===== config.mk =====
export PLATFORM = asap7
export DESIGN_NAME = mem_arbiter
export DESIGN_NICKNAME = d
export VERILOG_FILES = /design/src/rtl/mem_arbiter.sv
export SDC_FILE = /design/constraint.sdc
export NUM_CORES = 1
export LEC_CHECK = 0
export ABC_CLOCK_PERIOD_IN_PS = 700
export BUFFER_PORTS_ARGS = -buffer_cell BUFx2_ASAP7_75t_R
export CAP_MARGIN = 10
export CORE_UTILIZATION = 45
export CORNER = TC
export CTS_BUF_LIST = BUFx16f_ASAP7_75t_R
export DETAILED_ROUTE_END_ITERATION = 7
export GPL_TIMING_DRIVEN = 0
export PLACE_DENSITY = 0.76
export SYNTH_ARGS = -nofsm -noshare
export SYNTH_HDL_FRONTEND = slang
export SYNTH_SLANG_ARGS = --single-unit

===== constraint.sdc =====
# times in ps, capacitances in fF
create_clock -name clk_i -period 700 [get_ports clk_i]
set_input_delay 35 -clock clk_i [delete_from_list [all_inputs] [get_ports clk_i]]
set_output_delay 35 -clock clk_i [all_outputs]
set_load 2 [all_outputs]

===== src/rtl/mem_arbiter.sv =====
// Shares the external memory bus between multi-beat I-cache block refills and
// single-beat data loads/stores; data side has fixed priority, grants only from IDLE.
module mem_arbiter #(
  parameter int ADDR_WIDTH  = 32,
  parameter int BLOCK_WORDS = 4
) (
  input  logic                          clk_i,
  input  logic                          reset_i,
  input  logic                          ic_req_i,
  input  logic [ADDR_WIDTH-1:0]         ic_addr_i,
  output logic                          ic_rvalid_o,
  output logic [31:0]                   ic_rdata_o,
  output logic [$clog2(BLOCK_WORDS)-1:0] ic_beat_o,
  output logic                          ic_done_o,
  input  logic                          d_req_i,
  input  logic                          d_we_i,
  input  logic [ADDR_WIDTH-1:0]         d_addr_i,
  input  logic [31:0]                   d_wdata_i,
  input  logic [3:0]                    d_be_i,
  output logic [31:0]                   d_rdata_o,
  output logic                          d_done_o,
  output logic                          mem_req_o,
  output logic                          mem_we_o,
  output logic [ADDR_WIDTH-1:0]         mem_addr_o,
  output logic [31:0]                   mem_wdata_o,
  output logic [3:0]                    mem_be_o,
  input  logic                          mem_ready_i,
  input  logic [31:0]                   mem_rdata_i,
  output logic                          mem_busy_o
);

  localparam int BEAT_W = $clog2(BLOCK_WORDS);
  localparam int OFF_W  = BEAT_W + 2;

  localparam logic [1:0] ST_IDLE     = 2'd0;
  localparam logic [1:0] ST_IC_BURST = 2'd1;
  localparam logic [1:0] ST_D_ACCESS = 2'd2;

  localparam logic [BEAT_W-1:0] LAST_BEAT = BEAT_W'(BLOCK_WORDS - 1);

  logic [1:0]            state_q;
  logic [BEAT_W-1:0]     beat_q;
  logic [ADDR_WIDTH-1:0] ic_base_q;
  logic                  mem_req_q;
  logic                  mem_we_q;
  logic [ADDR_WIDTH-1:0] mem_addr_q;
  logic [31:0]           mem_wdata_q;
  logic [3:0]            mem_be_q;

  logic                  beat_done;
  logic                  ic_fire;
  logic                  d_fire;
  logic                  ic_last;
  logic [BEAT_W-1:0]     beat_nxt;

  function automatic logic [ADDR_WIDTH-1:0] block_base(input logic [ADDR_WIDTH-1:0] addr);
    logic [ADDR_WIDTH-1:0] mask;
    mask = {ADDR_WIDTH{1'b1}} << OFF_W;
    return addr & mask;
  endfunction

  function automatic logic [ADDR_WIDTH-1:0] beat_addr(input logic [ADDR_WIDTH-1:0] base,
                                                      input logic [BEAT_W-1:0]     beat);
    return base | ADDR_WIDTH'({beat, 2'b00});
  endfunction

  // A beat retires only while the bus is requested; a reset cycle retires nothing.
  assign beat_done = mem_req_q & mem_ready_i & ~reset_i;
  assign ic_fire   = beat_done & (state_q == ST_IC_BURST);
  assign d_fire    = beat_done & (state_q == ST_D_ACCESS);
  assign ic_last   = (beat_q == LAST_BEAT);
  assign beat_nxt  = beat_q + BEAT_W'(1);

  assign ic_rvalid_o = ic_fire;
  assign ic_rdata_o  = ic_fire ? mem_rdata_i : 32'd0;
  assign ic_beat_o   = ic_fire ? beat_q : '0;
  assign ic_done_o   = ic_fire & ic_last;

  assign d_done_o    = d_fire;
  assign d_rdata_o   = (d_fire & ~mem_we_q) ? mem_rdata_i : 32'd0;

  assign mem_req_o   = mem_req_q;
  assign mem_we_o    = mem_we_q;
  assign mem_addr_o  = mem_addr_q;
  assign mem_wdata_o = mem_wdata_q;
  assign mem_be_o    = mem_be_q;
  assign mem_busy_o  = (state_q != ST_IDLE);

  always_ff @(posedge clk_i) begin
    if (reset_i) begin
      state_q     <= ST_IDLE;
      beat_q      <= '0;
      ic_base_q   <= '0;
      mem_req_q   <= 1'b0;
      mem_we_q    <= 1'b0;
      mem_addr_q  <= '0;
      mem_wdata_q <= '0;
      mem_be_q    <= '0;
    end else begin
      case (state_q)
        ST_IDLE: begin
          if (d_req_i) begin
            state_q     <= ST_D_ACCESS;
            mem_req_q   <= 1'b1;
            mem_we_q    <= d_we_i;
            mem_addr_q  <= d_addr_i;
            mem_wdata_q <= d_wdata_i;
            mem_be_q    <= d_be_i;
          end else if (ic_req_i) begin
            state_q     <= ST_IC_BURST;
            beat_q      <= '0;
            ic_base_q   <= block_base(ic_addr_i);
            mem_req_q   <= 1'b1;
            mem_we_q    <= 1'b0;
            mem_addr_q  <= block_base(ic_addr_i);
            mem_wdata_q <= '0;
            mem_be_q    <= 4'hF;
          end
        end
        ST_IC_BURST: begin
          if (mem_ready_i) begin
            // Counter wraps to 0 naturally on the last beat of the block.
            beat_q <= beat_nxt;
            if (ic_last) begin
              state_q     <= ST_IDLE;
              mem_req_q   <= 1'b0;
              mem_addr_q  <= '0;
              mem_be_q    <= '0;
            end else begin
              mem_addr_q  <= beat_addr(ic_base_q, beat_nxt);
            end
          end
        end
        ST_D_ACCESS: begin
          if (mem_ready_i) begin
            state_q     <= ST_IDLE;
            mem_req_q   <= 1'b0;
            mem_we_q    <= 1'b0;
            mem_addr_q  <= '0;
            mem_wdata_q <= '0;
            mem_be_q    <= '0;
          end
        end
        default: begin
          state_q   <= ST_IDLE;
          mem_req_q <= 1'b0;
        end
      endcase
    end
  end

endmodule


==> summary.md, run 1 <==
| Metric | Value |
|---|---|
| Routed wl M3 | 936 um |
| First-pass iteration count of the detailed router | 3 |
| Post-placement worst setup slack | roughly 410 ps |
| # rows | 50 |
| DR WL/cell | between 2 and 2.5 um |
| Distinct cell type count of the synthesized netlist | 30 |
| Share of synthesized area occupied by flip-flops and latches | between 30% and 40% |
| Number of CTS-inserted buffers | 9 |
| Number of port buffers | 271 |
| Multi-input logic area | roughly 45 um^2 |
| Measured slew at the worst slew-check pin | between 60 and 70 ps |
| M2 Wirelength | ~850 um |
| Largest area contributor in the netlist | DFFHQNx1_ASAP7_75t_R |
| Critical Path Start Type | flop |
| Detail Route M4 WL | around 320 um |
| Clock slew at reported path FFs | 12 ps |
| Critical path data arrival time | 305 ps |
| ANT cells | 0 |
| Y dimension of the die | between 15 and 20 um |
| Total Power | 0.4992 mW |
| Number of warnings printed during yosys synthesis | 1 |
| Clock period minus final worst setup slack | around 340 ps |
| Core Box Area | ~180 um^2 |
| Number of antenna-violating nets in the routed design | 0 |
| DRT iter0 DRCs | ~120 |
| Routability congestion estimate | just over 0.6 |
| Portion of synthesized cell area occupied by the leading cell type | roughly 35% |
| Flip-flop and latch area | 29.74 um^2 |
| Global-route wire length before repair | approximately 3400 um |
| Critical path endpoint category | output pin |
| Synthesized area per cell | around 0.12 um^2 |
| Unrepaired setup endpoints after global routing | no |
| Number of setup violations in the final report | 0 |
| H-tree depth | 3 |
| Cts repair resizes | 0 |
| Overflow after GRT | 0 |
| Area growth, synth to finish | 31.21% |
| MaxCap Viol Count | 0 |
| Initial Util | 45.65% |
| Maximum fanout along the worst path | 10 |
| Cell count after synthesis | around 700 |
| CP Data Required Time | around 670 ps |
| Class of the worst hold path | primary input to flop |
| Sinks on the clock net | a little over 100 |
| Leak pwr | approximately 100 nW |
| Max Freq | about 2900 MHz |
| Ratio of routed vias to standard cells | approximately 6.6 |
| Setup Buffers After CTS | 0 |
| Drt total wl | about 2200 um |
| Post-synthesis register bit count | 102 |
| Largest voltage drop on the vdd net | roughly 1.8 mV |
| Width of the die | about 16 um |
| Pin count of the biggest net entering global routing | 16 |
| Filler instances | about 980 |
| Least setup slack across all paths after layout | 360.0 ps |
| Most common cell after layout, fill and taps aside | BUFx2_ASAP7_75t_R |
| Via count of the first global-routing pass | ~6600 |
| Cell depth of the worst flop-to-flop path | 6 |
| Nets | about 1100 |
| Number of buffers on the longest clock path | 2 |
| Cell depth of the worst min-delay path | 3 |
| Hold buffer count at CTS | 0 |
| I/O pin total | around 280 |
| Max-slew violation count | 0 |
| Run status | finished clean |
| Category of the critical setup timing path | flop to output pin |
| Power density over the cells | roughly 4500 nW/um^2 |
| Leading post-synthesis cells by cell area | DFFHQNx1_ASAP7_75t_R, AND2x2_ASAP7_75t_R, AND3x1_ASAP7_75t_R, AOI211x1_ASAP7_75t_R, OA22x2_ASAP7_75t_R |
| Remaining design rule violation count | 0 |
| Nets in the synthesized netlist | 821 |
| Clock latency at the later pin of the worst-skew pair | roughly 50 ps |
| Commonest non-fill, non-tap cells in the layout | BUFx2_ASAP7_75t_R, DFFHQNx1_ASAP7_75t_R, AND2x2_ASAP7_75t_R |
| Die area | 245.0 um^2 |
| CTS tree | done |
| Final setup TNS | 0 ps |
| Dpl cell area | 106.5 um^2 |
| Final worst-path cycle share | 48.57% |
| Ratio of cells with drive above 1 in the final layout | a little over half |
| Cell area after technology mapping | between 80 and 90 um^2 |
| Smallest hold slack | about 20 ps |
| Skew final | just over 4 ps |
| DR vias | 7045 |
| Post-DP HPWL | 1747 um |
| Root buf cell | BUFx16f_ASAP7_75t_R |
| Hold Fails Final Rpt | 0 |
| Global-route usage over all layers | between 10% and 20% |
| Design Area, Final | 110.0 um^2 |
| Worst slew slack as a fraction of its limit | roughly four fifths |
[synth_stat cells, drive strengths merged]
master / number
AND2: 97
AND3: 74
AND4: 3
AO21: 41
AO211: 1
AOI21: 29
AOI211: 29
BUF: 62
DFFHQN: 102
INV: 83
NAND2: 31
NOR2: 41
NOR3: 1
OA21: 5
OA211: 34
OA22: 28
OA31: 1
OAI21: 5
OAI22: 1
OR2: 5
OR3: 3
OR4: 5
XOR2: 2
[logic make-up after synthesis]
group                     synth area share, %
xor gates and xnor gates               0.3825
DFF                                     35.47
AOI/OAI and AO/OA                       25.97
and+or+nand+nor                         27.42
buffers and inverters                   10.76
[stage by stage]
| step | cells | util (%) |
|---|---|---|
| 4_1_cts | 1069 | 59.90 |
| 6_report | 1069 | 59.90 |
| 5_1_grt | 1069 | 59.90 |
| 2_1_floorplan | 683 | - |
| 3_3_place_gp | 1054 | 57.99 |
| 3_5_place_dp | 1054 | 57.99 |
[routing by layer]
metal	global-route usage [%]	up-vias	part of all wire (%)
M1	-	2832	-
M3	18.75	524	42
M5	3.113	0	5.2
M6	0	0	0
M2	25.55	3535	38
M7	0	-	0
M4	5.474	154	14
[flip-flops by register name, summed over array words and instances, names as in the netlist]
register / flops
mem_addr_o: 32
ic_base_q: 28
mem_be_o: 4
mem_we_o: 1
state_q: 2
beat_q: 2
mem_wdata_o: 32
mem_req_o: 1
[where the power goes]
part,internal (mW),total (mW),switching [mW]
Clock,0.0997,0.167,0.0671
Combinational,0.0624,0.127,0.0645
Sequential,0.196,0.205,0.00926
Total,0.358,0.499,0.141
[cell type report]
| type | count | area share [%] |
|---|---|---|
| Tap cell | 100 | 2.650 |
| Timing Repair Buffer | 271 | 17.95 |
| Sequential cell | 102 | 27.03 |
| Clock inverter | 5 | 0.2650 |
| Buffer | 62 | 4.836 |
| Clock buffer | 10 | 2.915 |
| Multi-Input combinational cell | 436 | 40.98 |
| Inverter | 83 | 3.366 |
[critical path, cell delays in order (launching register included)]
cell                  delay [ps]
DFFHQNx1_ASAP7_75t_R          53
BUFx6f_ASAP7_75t_R            24
BUFx2_ASAP7_75t_R             34
AND3x1_ASAP7_75t_R            30
BUFx2_ASAP7_75t_R             29
BUFx2_ASAP7_75t_R             36
AND2x2_ASAP7_75t_R            27
BUFx2_ASAP7_75t_R             21
[final timing paths]
| kind | startpoint | to | slack, ps |
|---|---|---|---|
| max | state_q[1] | ic_rdata_o[18] | 360 |
| min | d_wdata_i[21] | mem_wdata_o[21] | 20 |
| max reg2reg | state_q[0] | mem_addr_o[1] | 425 |
| min reg2reg | mem_be_o[0] | mem_be_o[0] | 63 |
(Power assumes the default switching activity.)
==> inputs of run 2 (changes only) <==
--- a/config.mk
+++ b/config.mk
@@ -5,7 +5,7 @@
 export SDC_FILE = /design/constraint.sdc
 export NUM_CORES = 1
 export LEC_CHECK = 0
-export ABC_CLOCK_PERIOD_IN_PS = 700
+export ABC_CLOCK_PERIOD_IN_PS = 330
 export BUFFER_PORTS_ARGS = -buffer_cell BUFx2_ASAP7_75t_R
 export CAP_MARGIN = 10
 export CORE_UTILIZATION = 45
==> constraint.sdc (replaced) <==
# times in ps, capacitances in fF
create_clock -name clk_i -period 330 [get_ports clk_i]
set_input_delay 16.5 -clock clk_i [delete_from_list [all_inputs] [get_ports clk_i]]
set_output_delay 16.5 -clock clk_i [all_outputs]
set_load 2 [all_outputs]
==> run 2 against run 1 <==
Via count up 0.33%. Power increased by 110%. First-iteration DRC count shrank 0.85%. Sequential share of layout area decreased by 0.15 points. Routed wire length increased by 0.27%.
==> summary.md, run 2 (synthesized netlist as in run 1, its figures left out) <==
| Metric | Value |
|---|---|
| Initial Util | 45.65% (unchanged) |
| Maximum fanout along the worst path | 10 (unchanged) |
| Post-DP HPWL | 1747 um (unchanged) |
| Width of the die | 15.65 um (unchanged) |
| Cell breakdown of the critical path | BUFx6f -> BUFx2 -> AND3x1 -> BUFx2 -> BUFx2 -> AND2x2 -> BUFx2 (unchanged) |
| Ratio of routed vias to standard cells | 6.557 (was 6.590) |
| Number of buffers on the longest clock path | 2 (unchanged) |
| Die area | 245.0 um^2 (unchanged) |
| # rows | 50 (unchanged) |
| Measured slew at the worst slew-check pin | 63.20 ps (was 63.15 ps) |
| Drt total wl | 2226 um (was 2220 um) |
| Number of CTS-inserted buffers | 9 (unchanged) |
| H-tree depth | 3 (unchanged) |
| Core Box Area | 183.7 um^2 (unchanged) |
| Pin count of the biggest net entering global routing | 16 (unchanged) |
| Unrepaired setup endpoints after global routing | yes (was no) |
| Most used cell along the critical path | BUFx2_ASAP7_75t_R (unchanged) |
| Critical path data arrival time | 305 ps (about the same) |
| Clock slew at reported path FFs | 12 ps (about the same) |
| Max-slew violation count | 0 (unchanged) |
| Critical R2R Launch | state_q[0] (unchanged) |
| Crit path largest cell delay | 53 ps (about the same) |
| Hold Fails Final Rpt | 0 (unchanged) |
| DR vias | 7068 (was 7045) |
| Via count of the first global-routing pass | 6624 (was 6603) |
| CP Data Required Time | 314 ps (was 665 ps) |
| Worst setup path startpoint | state_q[1] (unchanged) |
| Worst Min Path Start | d_wdata_i[21] (unchanged) |
| Y dimension of the die | 15.65 um (unchanged) |
| Least setup slack across all paths after layout | 8.723 ps (was 360.0 ps) |
| DR WL/cell | 2.065 um (was 2.077 um) |
| I/O pin total | 278 (unchanged) |
| Global-route usage over all layers | 10.75% (was 10.73%) |
| Power density over the cells | 9580 nW/um^2 (was 4537 nW/um^2) |
| Overflow after GRT | 0 (unchanged) |
| Post-placement worst setup slack | 49.92 ps (was 409.9 ps) |
| CTS tree | done (unchanged) |
| Remaining design rule violation count | 0 (unchanged) |
| Nets | 1112 (was 1103) |
| Highest-delay cell along the critical path | DFFHQNx1_ASAP7_75t_R (unchanged) |
| Number of antenna-violating nets in the routed design | 0 (unchanged) |
| Ratio of cells with drive above 1 in the final layout | 54.50% (was 53.87%) |
| Leak pwr | 105.3 nW (was 104.6 nW) |
| Root buf cell | BUFx16f_ASAP7_75t_R (unchanged) |
| Largest voltage drop on the vdd net | 3.913 mV (was 1.845 mV) |
| Sinks on the clock net | 102 (unchanged) |
| First-pass iteration count of the detailed router | 4 (was 3) |
| Class of the worst hold path | primary input to flop (unchanged) |
| MaxCap Viol Count | 0 (unchanged) |
| Commonest non-fill, non-tap cells in the layout | BUFx2_ASAP7_75t_R, DFFHQNx1_ASAP7_75t_R, AND2x2_ASAP7_75t_R (unchanged) |
| Critical path endpoint category | output pin (unchanged) |
| Clock latency at the later pin of the worst-skew pair | 50 ps (was 49 ps) |
| Final worst-path cycle share | 97.36% |
| Skew final | 5.259 ps (was 4.035 ps) |
| Global-route wire length before repair | 3397 um (was 3391 um) |
| CP delay by family, top | buffers and inverters (unchanged) |
| Number of setup violations in the final report | 0 (unchanged) |
| Area growth, synth to finish | 32.02% (was 31.21%) |
| Number of port buffers | 271 (unchanged) |
| Final setup TNS | 0 ps (unchanged) |
| Worst slew slack as a fraction of its limit | 80.25% (was 80.26%) |
| Clock period minus final worst setup slack | 321.3 ps |
| DRT iter0 DRCs | 116 (was 117) |
| Run status | finished clean (unchanged) |
| Most common cell after layout, fill and taps aside | BUFx2_ASAP7_75t_R (unchanged) |
| Routability congestion estimate | 0.6147 (unchanged) |
| ANT cells | 0 (unchanged) |
| Max Freq | 3113 MHz |
| Worst Path Buf+Inv | 5 (unchanged) |
| Critical Path Start Type | flop (unchanged) |
| Category of the critical setup timing path | flop to output pin (unchanged) |
run 2: changes by cell type in the layout (fill, tap and decap cells not counted):
cell and delta:
BUFx2_ASAP7_75t_R +9, DFFHQNx2_ASAP7_75t_R +1, INVx2_ASAP7_75t_R +1, INVx1_ASAP7_75t_R -1, DFFHQNx1_ASAP7_75t_R -1
run 2: final cells by class:
cell class,count,area [um^2]
repair buffers,280,20.41
clock buffers,10,3.208
fillers,965,72.99
well taps,100,2.916
clock inverters,5,0.2916
plain buffers,62,5.322
multi-input cells,436,45.10
inverters,83,3.718
flip-flops and latches,102,29.76
run 2: path summary, 6_finish.rpt:
check	endpoint	slack (ps)	cells after the start
hold / removal	mem_wdata_o[21]	1	3
setup / recovery	ic_rdata_o[18]	9	7
setup reg to reg	mem_addr_o[1]	54	6
hold reg to reg	mem_be_o[0]	63	2
run 2: report_power, final:
group,switching (mW),internal [mW]
clock network,0.142,0.212
registers,0.0197,0.416
logic,0.137,0.134
run 2: worst min-delay path, stage by stage:
cell	delay, ps
BUFx2_ASAP7_75t_R	15
AND3x1_ASAP7_75t_R	14
AO21x1_ASAP7_75t_R	17
run 2: routing by layer:
metal	routed length, um	up-vias	part of all wire [%]	track usage (%)
M7	0	-	0	0
M6	0	0	0	0
M5	115	0	5.2	3.113
M4	320	156	14	5.474
M3	941	525	42	18.80
M2	848	3537	38	25.56
M1	-	2850	-	-
run 2: timing repair:
| action | CTS | global route |
|---|---|---|
| endpoints found under the setup margin | 0 | 20 |
| hold buffers | 5 | 4 |
| setup buffers | 0 | 0 |
| endpoints found under the hold margin | 5 | 4 |
| resized for setup | 0 | 2 |
run 2: metrics by stage:
stage / total power [mW] / instances / hold slack [ps] / cell area [um^2] / util [%]
after floorplan: 0.6319 / 683 / 35.02 / 83.86 / -
after global placement: 0.7132 / 1054 / 51.99 / 106.5 / 57.99
after detailed placement: 0.7138 / 1054 / 52.62 / 106.5 / 57.99
after CTS: 1.064 / 1074 / 0.04270 / 110.4 / 60.10
after global routing: 1.090 / 1078 / 0.2289 / 110.7 / 60.27
final: 1.061 / 1078 / 1.380 / 110.7 / 60.27
==> inputs of run 3 (changes only) <==
--- a/config.mk
+++ b/config.mk
@@ -8,12 +8,12 @@
 export ABC_CLOCK_PERIOD_IN_PS = 330
 export BUFFER_PORTS_ARGS = -buffer_cell BUFx2_ASAP7_75t_R
 export CAP_MARGIN = 10
-export CORE_UTILIZATION = 45
+export CORE_UTILIZATION = 50
 export CORNER = TC
 export CTS_BUF_LIST = BUFx16f_ASAP7_75t_R
 export DETAILED_ROUTE_END_ITERATION = 7
 export GPL_TIMING_DRIVEN = 0
-export PLACE_DENSITY = 0.76
+export PLACE_DENSITY = 0.83
 export SYNTH_ARGS = -nofsm -noshare
 export SYNTH_HDL_FRONTEND = slang
 export SYNTH_SLANG_ARGS = --single-unit
==> run 3 against run 2 <==
Sequential share of layout area barely moved. Flip-flop and latch count did not move. Via count rose by 0.74%. Power rose by 0.73%. Sequential power barely moved. Combinational power barely moved. Final area barely moved. Clock skew fell by 0.69 ps. Die area fell by 8.8%. Critical path depth did not move. Register-to-register slack barely moved. Critical endpoint is now ic_rdata_o[15].
==> summary.md, run 3 (synthesized netlist as in run 1, its figures left out) <==
| Metric | Value |
|---|---|
| Die area | 223.5 um^2 (was 245.0 um^2) |
| Switching power | 0.3049 mW (was 0.2996 mW) |
| Pin count of the biggest net entering global routing | 17 (was 16) |
| Largest voltage drop on the vdd net | 5.329 mV (was 3.913 mV) |
| Sinks on the clock net | 102 (unchanged) |
| Hold Fails Final Rpt | 0 (unchanged) |
| Number of buffers on the longest clock path | 2 (unchanged) |
| Class of the worst hold path | primary input to flop (unchanged) |
| Initial Util | 51.21% (was 45.65%) |
| Root buf cell | BUFx16f_ASAP7_75t_R (unchanged) |
| Proportion of total power due to net switching | 28.53% (was 28.25%) |
| Unrepaired setup endpoints after global routing | yes (unchanged) |
| Y dimension of the die | 14.95 um (was 15.65 um) |
| Measured slew at the worst slew-check pin | 65.60 ps (was 63.20 ps) |
| Ratio of cells with drive above 1 in the final layout | 54.40% (was 54.50%) |
| Nets | 1111 (was 1112) |
| Post-placement cell count | 1048 (was 1054) |
| Maximum fanout along the worst path | 10 (unchanged) |
| Drt total wl | 2140 um (was 2226 um) |
| Overflow after GRT | 0 (unchanged) |
| Part of the power in registers | 40.7% (was 41.1%) |
| Routability congestion estimate | 0.6053 (was 0.6147) |
| Critical Path Start Type | flop (unchanged) |
| CTS tree | done (unchanged) |
| Fin cells | 1072 (was 1078) |
| Multi-input logic area | 45.10 um^2 (unchanged) |
| Number of setup violations in the final report | 0 (unchanged) |
| Number of antenna-violating nets in the routed design | 0 (unchanged) |
| Critical path data arrival time | 302 ps (was 305 ps) |
| MaxCap Viol Count | 0 (unchanged) |
| Core Box Area | 163.8 um^2 (was 183.7 um^2) |
| Skew final | 4.565 ps (was 5.259 ps) |
| Clock period minus final worst setup slack | 318.4 ps (was 321.3 ps) |
| Share of power burned in combinational logic | 25.4% (was 25.6%) |
| Global-route wire length before repair | 3279 um (was 3397 um) |
| Leak pwr | 105.4 nW (was 105.3 nW) |
| Part of the total power dissipated in the clock network | 33.9% (was 33.4%) |
| CP Data Required Time | 314 ps (about the same) |
| Max Freq | 3141 MHz (was 3113 MHz) |
| DR WL/cell | 1.996 um (was 2.065 um) |
| Post-placement worst setup slack | 52.49 ps (was 49.92 ps) |
| Run status | finished clean (unchanged) |
| Worst slew slack as a fraction of its limit | 79.50% (was 80.25%) |
| Internal power | 0.7635 mW (was 0.7610 mW) |
| Total Power | 1.069 mW (was 1.061 mW) |
| I/O pin total | 278 (unchanged) |
| Category of the critical setup timing path | flop to output pin (unchanged) |
| Remaining design rule violation count | 0 (unchanged) |
| Final setup TNS | 0 ps (unchanged) |
| Final worst-path cycle share | 96.48% (was 97.36%) |
| Area growth, synth to finish | 32.13% (was 32.02%) |
| DR vias | 7120 (was 7068) |
| Power density over the cells | 9643 nW/um^2 (was 9580 nW/um^2) |
| Least setup slack across all paths after layout | 11.62 ps (was 8.723 ps) |
| # rows | 47 (was 50) |
| Via count of the first global-routing pass | 6649 (was 6624) |
| Width of the die | 14.95 um (was 15.65 um) |
| Filler instances | 945 (was 965) |
| DRT iter0 DRCs | 198 (was 116) |
| Clock latency at the later pin of the worst-skew pair | 50 ps (about the same) |
| Max-slew violation count | 0 (unchanged) |
| Ratio of routed vias to standard cells | 6.642 (was 6.557) |
| First-pass iteration count of the detailed router | 4 (unchanged) |
| Most common cell after layout, fill and taps aside | BUFx2_ASAP7_75t_R (unchanged) |
| ANT cells | 0 (unchanged) |
| H-tree depth | 3 (unchanged) |
| Commonest non-fill, non-tap cells in the layout | BUFx2_ASAP7_75t_R, DFFHQNx1_ASAP7_75t_R, AND2x2_ASAP7_75t_R (unchanged) |
| Clock slew at reported path FFs | 13 ps (was 12 ps) |
| Global-route usage over all layers | 11.33% (was 10.75%) |
| Flip-flop and latch area | 29.76 um^2 (unchanged) |
| Post-DP HPWL | 1707 um (was 1747 um) |
| Smallest hold slack | 0.8347 ps (was 1.380 ps) |
| Number of port buffers | 271 (unchanged) |
| Critical path endpoint category | output pin (unchanged) |
| Number of CTS-inserted buffers | 9 (unchanged) |
[run 3: cell count changes in the layout (fill, tap and decap cells not counted), sizes merged]
cell,previous run,this run
BUF,352,351
CKINVDC,0,1
[run 3: layout make-up]
type	instances	area share [%]
multi-input cells	436	40.70
flip-flops and latches	102	26.86
repair buffers	279	18.36
plain buffers	62	4.803
inverters	83	3.355
clock buffers	10	2.895
well taps	94	2.474
clock inverters	6	0.5658
[run 3: final timing paths]
path | startpoint | endpoint | slack (ps) | cells after the start
worst min register to register | mem_be_o[0] | mem_be_o[0] | 62 | 2
worst max register to register | state_q[0] | mem_addr_o[1] | 54 | 6
worst min-delay path | d_wdata_i[13] | mem_wdata_o[13] | 0.8 | 3
worst max-delay path | state_q[1] | ic_rdata_o[15] | 12 | 7
[run 3: repair_timing]
action | CTS | global route
hold endpoints to repair | 0 | 8
hold buffers | 0 | 8
gates resized for setup | 0 | 2
setup endpoints to repair | 0 | 20
setup buffers | 0 | 0
[run 3: metrics by stage]
step	util (%)	area (um^2)
finish	67.66	110.8
global route	67.66	110.8
CTS	67.28	110.2
detailed placement	64.94	106.4
global placement	64.94	106.4
floorplan	-	83.86
[run 3: routing by layer]
metal	track usage [%]	routed length [um]
M2	25.91	797
M3	21.05	956
M4	3.773	251
M5	4.912	135
M6	0	0
M7	0	0
[run 3: power by group through the flow]
stage / registers, mW / logic [mW] / clock network, mW
after detailed placement: 0.445 / 0.269 / 0
after floorplan: 0.442 / 0.190 / 0
after CTS: 0.436 / 0.271 / 0.363
after global routing: 0.437 / 0.284 / 0.374
after global placement: 0.445 / 0.268 / 0
final: 0.435 / 0.271 / 0.362
[run 3: worst max-delay path, stage by stage (launching register included)]
cell and delay, ps:
DFFHQNx1_ASAP7_75t_R 53, BUFx6f_ASAP7_75t_R 24, BUFx2_ASAP7_75t_R 34, AND3x1_ASAP7_75t_R 30, BUFx2_ASAP7_75t_R 28, BUFx2_ASAP7_75t_R 35
AND2x2_ASAP7_75t_R 26, BUFx2_ASAP7_75t_R 21
